==> src/rtl/io_channel_sequencer.sv <==
// Peripheral channel sequencer: selects one channel from a command code, holds its SIGNAL,
// and sends characters as fixed-width PULSEs with ACK handshake, timeout and STOP abort.
module io_channel_sequencer #(
  parameter int N_CH       = 8,
  parameter int CODE_W     = 4,
  parameter int CHAR_W     = 6,
  parameter int SETTLE_CYC = 3,
  parameter int PULSE_CYC  = 4,
  parameter int TMO_W      = 16
) (
  input  logic              CLK,
  input  logic              rst_n,
  input  logic              CMD_VALID,
  output logic              CMD_READY,
  input  logic [CODE_W-1:0] CMD_CODE,
  input  logic              CHAR_VALID,
  output logic              CHAR_READY,
  input  logic [CHAR_W-1:0] CHAR_DATA,
  input  logic              CHAR_LAST,
  input  logic              STOP,
  input  logic [N_CH-1:0]   DEV_PERMIT,
  input  logic [N_CH-1:0]   DEV_ACK,
  output logic [N_CH-1:0]   DEV_SIGNAL,
  output logic [N_CH-1:0]   DEV_PULSE,
  output logic [CHAR_W-1:0] DEV_DATA,
  output logic              BUSY,
  output logic              DONE,
  output logic              ERR
);

  localparam int CNT_MAX = (SETTLE_CYC > PULSE_CYC) ? SETTLE_CYC : PULSE_CYC;
  localparam int CNT_W   = $clog2(CNT_MAX + 1);
  localparam logic [CNT_W-1:0] SETTLE_LAST = CNT_W'(SETTLE_CYC - 1);
  localparam logic [CNT_W-1:0] PULSE_LAST  = CNT_W'(PULSE_CYC - 1);
  // Last count value before the wait has lasted 2**TMO_W-1 cycles.
  localparam logic [TMO_W-1:0] TMO_LAST    = TMO_W'((2 ** TMO_W) - 2);

  typedef enum logic [2:0] {
    ST_IDLE      = 3'd0,
    ST_SETTLE    = 3'd1,
    ST_WAIT_CHAR = 3'd2,
    ST_PULSE     = 3'd3,
    ST_WAIT_ACK  = 3'd4,
    ST_FINISH    = 3'd5
  } state_t;

  state_t             state_r;
  logic [N_CH-1:0]    ch_mask_r;
  logic [CNT_W-1:0]   cnt_r;
  logic [TMO_W-1:0]   tmo_r;
  logic               last_r;
  logic               ack_seen_r;
  logic               abort_pend_r;

  logic [N_CH-1:0]    cmd_mask_s;
  logic               cmd_ok_s;
  logic               cmd_fire_s;
  logic               char_fire_s;
  logic               ack_s;
  logic               abort_s;

  // Codes at or above N_CH decode to an all-zero mask and so fail the permit test.
  function automatic logic [N_CH-1:0] code_onehot(input logic [CODE_W-1:0] code);
    logic [N_CH-1:0] v;
    v = '0;
    for (int i = 0; i < N_CH; i++) begin
      v[i] = (code == CODE_W'(i));
    end
    return v;
  endfunction

  assign cmd_mask_s  = code_onehot(CMD_CODE);
  assign cmd_ok_s    = |(cmd_mask_s & DEV_PERMIT);
  assign cmd_fire_s  = CMD_VALID & CMD_READY;
  assign char_fire_s = CHAR_VALID & CHAR_READY;
  assign ack_s       = |(DEV_ACK & ch_mask_r);
  // Losing permit on the selected channel behaves exactly like STOP.
  assign abort_s     = STOP | ~(|(DEV_PERMIT & ch_mask_r));

  // Sequencer FSM with all outputs registered.
  always_ff @(posedge CLK or negedge rst_n) begin
    if (!rst_n) begin
      state_r      <= ST_IDLE;
      CMD_READY    <= 1'b1;
      CHAR_READY   <= 1'b0;
      DEV_SIGNAL   <= '0;
      DEV_PULSE    <= '0;
      DEV_DATA     <= '0;
      BUSY         <= 1'b0;
      DONE         <= 1'b0;
      ERR          <= 1'b0;
      ch_mask_r    <= '0;
      cnt_r        <= '0;
      tmo_r        <= '0;
      last_r       <= 1'b0;
      ack_seen_r   <= 1'b0;
      abort_pend_r <= 1'b0;
    end else begin
      DONE <= 1'b0;
      ERR  <= 1'b0;
      case (state_r)
        ST_IDLE: begin
          if (cmd_fire_s) begin
            if (cmd_ok_s) begin
              ch_mask_r    <= cmd_mask_s;
              DEV_SIGNAL   <= cmd_mask_s;
              CMD_READY    <= 1'b0;
              BUSY         <= 1'b1;
              cnt_r        <= '0;
              abort_pend_r <= 1'b0;
              state_r      <= ST_SETTLE;
            end else begin
              ERR <= 1'b1;
            end
          end
        end
        ST_SETTLE: begin
          if (abort_s) begin
            DEV_SIGNAL <= '0;
            ERR        <= 1'b1;
            state_r    <= ST_FINISH;
          end else if (cnt_r == SETTLE_LAST) begin
            CHAR_READY <= 1'b1;
            state_r    <= ST_WAIT_CHAR;
          end else begin
            cnt_r <= cnt_r + CNT_W'(1);
          end
        end
        ST_WAIT_CHAR: begin
          if (abort_s) begin
            CHAR_READY <= 1'b0;
            DEV_SIGNAL <= '0;
            ERR        <= 1'b1;
            state_r    <= ST_FINISH;
          end else if (char_fire_s) begin
            CHAR_READY <= 1'b0;
            DEV_DATA   <= CHAR_DATA;
            last_r     <= CHAR_LAST;
            DEV_PULSE  <= ch_mask_r;
            cnt_r      <= '0;
            ack_seen_r <= 1'b0;
            state_r    <= ST_PULSE;
          end
        end
        ST_PULSE: begin
          // An early ACK or abort request is remembered until the pulse has run its full width.
          if (ack_s) begin
            ack_seen_r <= 1'b1;
          end
          if (abort_s) begin
            abort_pend_r <= 1'b1;
          end
          if (cnt_r == PULSE_LAST) begin
            DEV_PULSE <= '0;
            tmo_r     <= '0;
            state_r   <= ST_WAIT_ACK;
          end else begin
            cnt_r <= cnt_r + CNT_W'(1);
          end
        end
        ST_WAIT_ACK: begin
          if (ack_s || ack_seen_r) begin
            ack_seen_r <= 1'b0;
            if (abort_pend_r || abort_s) begin
              DEV_SIGNAL <= '0;
              ERR        <= 1'b1;
              state_r    <= ST_FINISH;
            end else if (last_r) begin
              DEV_SIGNAL <= '0;
              DONE       <= 1'b1;
              state_r    <= ST_FINISH;
            end else begin
              CHAR_READY <= 1'b1;
              state_r    <= ST_WAIT_CHAR;
            end
          end else if (tmo_r == TMO_LAST) begin
            DEV_SIGNAL <= '0;
            ERR        <= 1'b1;
            state_r    <= ST_FINISH;
          end else begin
            tmo_r <= tmo_r + TMO_W'(1);
            if (abort_s) begin
              abort_pend_r <= 1'b1;
            end
          end
        end
        ST_FINISH: begin
          CMD_READY <= 1'b1;
          BUSY      <= 1'b0;
          state_r   <= ST_IDLE;
        end
        default: begin
          CMD_READY  <= 1'b1;
          CHAR_READY <= 1'b0;
          DEV_SIGNAL <= '0;
          DEV_PULSE  <= '0;
          BUSY       <= 1'b0;
          state_r    <= ST_IDLE;
        end
      endcase
    end
  end

endmodule

==> config.mk <==
export PLATFORM = asap7
export DESIGN_NAME = io_channel_sequencer
export DESIGN_NICKNAME = d
export VERILOG_FILES = /design/src/rtl/io_channel_sequencer.sv
export SDC_FILE = /design/constraint.sdc
export NUM_CORES = 1
export LEC_CHECK = 0
export BUFFER_PORTS_ARGS = -buffer_cell BUFx4_ASAP7_75t_R
export CAP_MARGIN = 20
export CORE_ASPECT_RATIO = 1.25
export CORE_MARGIN = 0.75
export CORE_UTILIZATION = 50
export CORNER = BC
export CTS_CLUSTER_DIAMETER = 15
export DETAILED_ROUTE_END_ITERATION = 8
export PLACE_DENSITY = 0.73
export RECOVER_POWER = 100
export SETUP_SLACK_MARGIN = 15.0
export SLEW_MARGIN = 10
export SYNTH_ARGS = -nofsm -noshare
export SYNTH_HDL_FRONTEND = slang
export SYNTH_SLANG_ARGS = --single-unit
export TNS_END_PERCENT = 50
==> constraint.sdc <==
# times in ps, capacitances in fF
create_clock -name CLK -period 320 [get_ports CLK]
set_input_delay 64 -clock CLK [delete_from_list [all_inputs] [get_ports CLK]]
set_output_delay 64 -clock CLK [all_outputs]
set_load 5 [all_outputs]
==> flow_metrics.tcl, run 1 <==
set metrics [dict create \
    cp-end-kind "register" \
    synth_top_area_share 0.436 \
    critPathTopFamily "simple AND/OR/NAND/NOR gates" \
    routed_wl_um 1020 \
    syn_area_sq_um 52.2 \
    cap_violations 0 \
    final_area_sq_um 64.6 \
    fin_crit_sh 0.863 \
    slowest_delay_ps 44 \
    ctsResizeCount 0 \
    place.gp.congestion 0.562 \
    fin_tns_setup_ps 0 \
    drc 0 \
    first_pass_iters 4 \
    drt_iter0_markers 83 \
    relSlewSlack 0.399 \
    via_per_inst 6.78 \
    hold_violations 0 \
    hp-class "in -> reg" \
    hpwl_um 768 \
    seq_area_frac_synth 0.436 \
    yosys.cell_types.count 34 \
    setup_viol 0 \
    die_x_um 10.6 \
    path_cells "INVx1 -> OR3x1 -> OR4x1 -> OA31x2 -> BUFx2 -> OR4x1 -> NAND2x1 -> OA211x2" \
    path_clk_slew_ps 15 \
    yosys-top-cells-area "DFFASRHQNx1 44%, AO21x1 6.0%, AND3x1 4.7%" \
    period_needed_ps 276 \
    portBuffers 58 \
    num_io_pins 59 \
    tritoncts.num_buffers 9 \
    gr-usage-m2 0.209 \
    leakage_nw 33.2 \
    ys_top_cells_by_count "60 x DFFASRHQNx1, 53 x INVx1, 36 x AO21x1, 28 x AND3x1, 27 x NAND2x1" \
    fin_cells 587 \
    antenna_left 0 \
    worst_pin_slew_ps 192 \
    cts_root_buf "BUFx4" \
    h-tree-depth 3 \
    clkSinkCount 60 \
    vias 3982 \
    diodes 0 \
    crit_arrival_ps 308 \
    worst_clock_skew_ps 2.70 \
    core_sq_um 103 \
    grt_pass1_vias 3809 \
    nNetsFinal 530 \
    cts_setup_buffers 0 \
    crit_fanout 13 \
    top_usage_layer "M2" \
    wl_per_cell_um 1.73 \
    rows 42 \
    vdd_drop_max_mv 8.07 \
    dieHeight_um 12.9 \
    crit_top_cell "OR4x1" \
    yosys_warnings 1 \
    grt_overflow 0 \
    status "complete, no violations" \
    powerDensity_nw_per_um2 24500 \
    crit_start "state_r[2]" \
    criticalPathCategory "reg -> reg" \
    fill_cells 575 \
    slowest_stage "DFFASRHQNx1" \
    synthArstFlopShare 1.00 \
    yosysMostFrequentCell "DFFASRHQNx1" \
    drive_gt1_frac 0.276 \
    fmax_mhz 3620 \
    r2r_start "state_r[2]" \
    rsz0062_at_grt "false" \
    syn_area_per_cell_sq_um 0.138 \
    cts_tree "done" \
    clock_path_buffers 2 \
    synth-main-ff-cell "DFFASRHQNx1" \
    grt_max_degree 61 \
    grt_pass1_wl_um 1690 \
    power.total_mw 1.58 \
    synth_largest_area_cell "DFFASRHQNx1" \
    clk_latency_ps 46 \
    synth_cells 379 \
    use_m4 0.0331 \
    area_growth_pct 23.9 \
    grtUsagem3 0.198 \
    path_buf_inv 2 \
    placed_cells 571 \
    die_area_sq_um 137 \
    required_ps 352 \
    post_dp_cell_area_sq_um 62.5 \
    ys_ff_latch 60 \
    grt.total_usage 0.0958 \
    hp-start "CHAR_DATA[4]" \
    hold_buffers 0 \
    start_util 0.504 \
    slew_viol_final 0 \
    worstSetupStartpointType "register" \
]
[routing by layer]
layer	share of wire	vias to the layer above	routed length, um
M7	0	-	0
M6	0	0	0
M5	0.033	0	34
M4	0.087	42	89
M3	0.51	239	520
M2	0.37	2192	374
M1	-	1509	-
[layout by cell type, fill, tap and decap left out, drive strengths merged]
cell	count
AO22	4
OA211	6
AOI21	6
XOR2	3
BUF	78
AO221	1
AND3	28
NAND2	27
NOR2	8
AO21	36
AND4	16
OR3	15
AOI22	8
OA22	1
DFFASRHQN	60
AND2	18
OA21	21
OA31	1
AOI211	5
TIEHI	60
OR5	2
AO32	3
INV	56
OR4	11
OAI21	17
NOR3	1
AO31	1
AO211	3
AO222	1
AND5	1
OR2	5
[sequential cells by signal (all words and copies together), names as in the netlist, 3 cells and up]
name        count
cnt_r           3
ch_mask_r       8
tmo_r          16
state_r         3
DEV_SIGNAL      8
DEV_DATA        6
DEV_PULSE       8
[per-stage QoR]
step | util | setup WS [ps] | hold slack, ps
3_3_place_gp | 0.604 | 35.1 | 38.0
5_1_grt | 0.624 | 34.6 | 33.2
2_1_floorplan | - | 64.7 | 36.9
3_5_place_dp | 0.604 | 32.2 | 38.2
6_report | 0.624 | 43.8 | 36.3
4_1_cts | 0.625 | 57.3 | 35.4
[report_power, final]
group          total, mW  switching [mW]  leakage, nW  internal, mW
combinational      0.876           0.497         24.7         0.378
clock              0.282           0.105         1.92         0.177
sequential         0.424          0.0589         6.56         0.365
[cell families (layout without fill, tap and decap cells)]
logic type / count (synthesis) / count (layout) / synth area share
xor gates and xnor gates: 3 / 3 / 0.00923
and+or+nand+nor: 132 / 132 / 0.233
buffers and inverters: 69 / 134 / 0.0674
other: 1 / 60 / 0.000839
DFF: 60 / 60 / 0.436
AOI/OAI and AO/OA: 114 / 114 / 0.253
[final cells by class]
class,instances,area [sq um],share of cell area
well taps,84,2.45,0.0379
multi-input cells,249,25.9,0.400
tie cells,60,2.62,0.0406
flip-flops and latches,60,22.7,0.352
clock inverters,1,0.0729,0.00113
repair buffers,63,6.30,0.0975
inverters,55,2.41,0.0372
clock buffers,15,2.16,0.0334
[final timing paths]
path | endpoint | cells after the start | slack [ps]
max | tmo_r[8] | 8 | 44
min | DEV_DATA[4] | 2 | 36
max reg2reg | tmo_r[8] | 8 | 44
min reg2reg | DEV_SIGNAL[2] | 1 | 38
max in group asynchronous | CMD_READY | 1 | 191
min in group asynchronous | DEV_PULSE[5] | 1 | 57
Power figures use the tool's default switching activity.
==> run 2, diff against run 1 <==
--- a/config.mk
+++ b/config.mk
@@ -17,3 +17,3 @@
 export RECOVER_POWER = 100
-export SETUP_SLACK_MARGIN = 15.0
+export SETUP_SLACK_MARGIN = 20.0
 export SLEW_MARGIN = 10
==> constraint.sdc (replaced) <==
# times in ps, capacitances in fF
create_clock -name CLK -period 320 [get_ports CLK]
set_input_delay 32 -clock CLK [delete_from_list [all_inputs] [get_ports CLK]]
set_output_delay 32 -clock CLK [all_outputs]
set_load 5 [all_outputs]
==> run 2 against run 1 <==
- worst hold slack lost 31 ps
- die area is the same
- first-iteration DRC count grew 17%
- largest power group unchanged
- non-clock buffer count is the same
- critical path depth shrank 1
- critical path type unchanged
- clock skew grew 0.11 ps
- highest routed layer unchanged
- cell count is the same
- via count grew 0.68%
- sequential power is essentially flat
- design area shrank 0.45%
- total power shrank 2.3%
- combinational power is essentially flat
==> flow_metrics.tcl, run 2 (synthesis gave the netlist of run 1 again) <==
set metrics [dict create \
    multiInputGateArea_sq_um 25.9 \
    grt_overflow 0 \
    core_sq_um 103 \
    hp-start "CHAR_DATA[3]" \
    tritoncts.num_buffers 9 \
    path_buf_inv 3 \
    cp-end-kind "register" \
    cts_root_buf "BUFx4" \
    cts_setup_buffers 0 \
    h-tree-depth 3 \
    place.gp.congestion 0.564 \
    mostFrequentLayoutCell "BUFx4" \
    slowest_stage "DFFASRHQNx1" \
    path_clk_slew_ps 14 \
    r2r-end "abort_pend_r" \
    worst_clock_skew_ps 2.81 \
    rows 42 \
    clk_latency_ps 45 \
    slowest_delay_ps 45 \
    reg2reg_depth 7 \
    crit_fanout 13 \
    routed-wl-m3_um 548 \
    wl_per_cell_um 1.77 \
    grt_max_degree 61 \
    hold_violations 0 \
    placed_cells 571 \
    cap_violations 0 \
    r2r_slack_ps 49 \
    clock_path_buffers 2 \
    cts_tree "done" \
    first_pass_iters 3 \
    hold_end "DEV_DATA[3]" \
    drc 0 \
    mostFrequentLayoutCells "66 x BUFx4, 60 x DFFASRHQNx1, 60 x TIEHIx1" \
    criticalPathCategory "reg -> reg" \
    drt_iter0_markers 97 \
    fin_util 0.621 \
    relSlewSlack 0.374 \
    fmax_mhz 3690 \
    drive_gt1_frac 0.278 \
    fill_cells 584 \
    path_cells "BUFx2 -> AND3x1 -> INVx1 -> AO211x2 -> AND4x1 -> INVx1 -> AND3x1" \
    area_growth_pct 23.3 \
    grt_pass1_vias 3933 \
    hold_buffers 0 \
    rsz0062_at_grt "false" \
    dieHeight_um 12.9 \
    via_per_inst 6.83 \
    nNetsFinal 530 \
    place_ws_ps 60.9 \
    slew_viol_final 0 \
    grt_pass1_wl_um 1740 \
    start_util 0.504 \
    num_io_pins 59 \
    hold_path_depth 2 \
    fin_crit_sh 0.846 \
    wl_m2_um 365 \
    portBuffers 58 \
    grt.total_usage 0.0979 \
    final.setup.worst_slack_ps 49.1 \
    status "complete, no violations" \
    die_x_um 10.6 \
    routed_wl_um 1040 \
    hp-class "in -> reg" \
    vdd_drop_max_mv 7.83 \
    leakage_nw 32.8 \
    clkSinkCount 60 \
    worst_pin_slew_ps 200 \
    power.total_mw 1.55 \
    r2r_start "state_r[2]" \
    fin_tns_setup_ps 0 \
    antenna_left 0 \
    crit_start "state_r[2]" \
    top_layer "M5" \
    ctsResizeCount 0 \
    die_area_sq_um 137 \
    worstSetupStartpointType "register" \
    hpwl_um 793 \
    period_needed_ps 271 \
    crit_arrival_ps 302 \
    fin_cells 587 \
    diodes 0 \
    powerDensity_nw_per_um2 24000 \
    largest_register_ffs 16 \
    setup_viol 0 \
    vias 4009 \
    seqCellArea_sq_um 22.7 \
    wl_m4_um 92 \
    top_register "tmo_r" \
    critPathTopFamily "simple AND/OR/NAND/NOR gates" \
    required_ps 351 \
]
run 2: routing by layer:
metal | vias up | global-route usage
M1 | 1509 | -
M6 | 0 | 0
M5 | 0 | 0.0316
M4 | 48 | 0.0218
M7 | - | 0
M2 | 2190 | 0.215
M3 | 262 | 0.208
run 2: worst max path at each step:
| stage | depth (start not counted) | to | slack [ps] |
|---|---|---|---|
| 2_1_floorplan | 7 | tmo_r[15] | 65 |
| 3_3_place_gp | 8 | ch_mask_r[1] | 62 |
| 3_5_place_dp | 8 | ch_mask_r[1] | 61 |
| 4_1_cts | 7 | ch_mask_r[1] | 60 |
| 5_1_grt | 7 | ch_mask_r[0] | 37 |
| 6_report | 7 | abort_pend_r | 49 |
run 2: layout make-up:
class	instances	share of cell area
Clock buffer	16	0.0302
Sequential cell	60	0.354
Multi-Input combinational cell	249	0.402
Timing Repair Buffer	63	0.0977
Tie cell	60	0.0408
Tap cell	84	0.0381
Inverter	55	0.0376
run 2: stage by stage:
step	hold slack, ps	cell area (sq um)
2_1_floorplan	6.21	54.7
3_3_place_gp	38.1	62.5
3_5_place_dp	38.4	62.5
4_1_cts	4.76	64.4
5_1_grt	3.50	64.3
6_report	5.60	64.3
run 2: where the power goes:
group	internal, mW	leakage (nW)	total [mW]	switching, mW
Clock	0.144	1.53	0.242	0.0981
Sequential	0.365	6.56	0.426	0.0608
Combinational	0.378	24.7	0.877	0.499
Total	0.887	32.8	1.55	0.658
run 2: worst reg2reg max path, stage by stage (launching register included):
cell         delay [ps]
DFFASRHQNx1          45
BUFx2                31
AND3x1               38
INVx1                20
AO211x2              22
AND4x1               41
INVx1                38
AND3x1               23
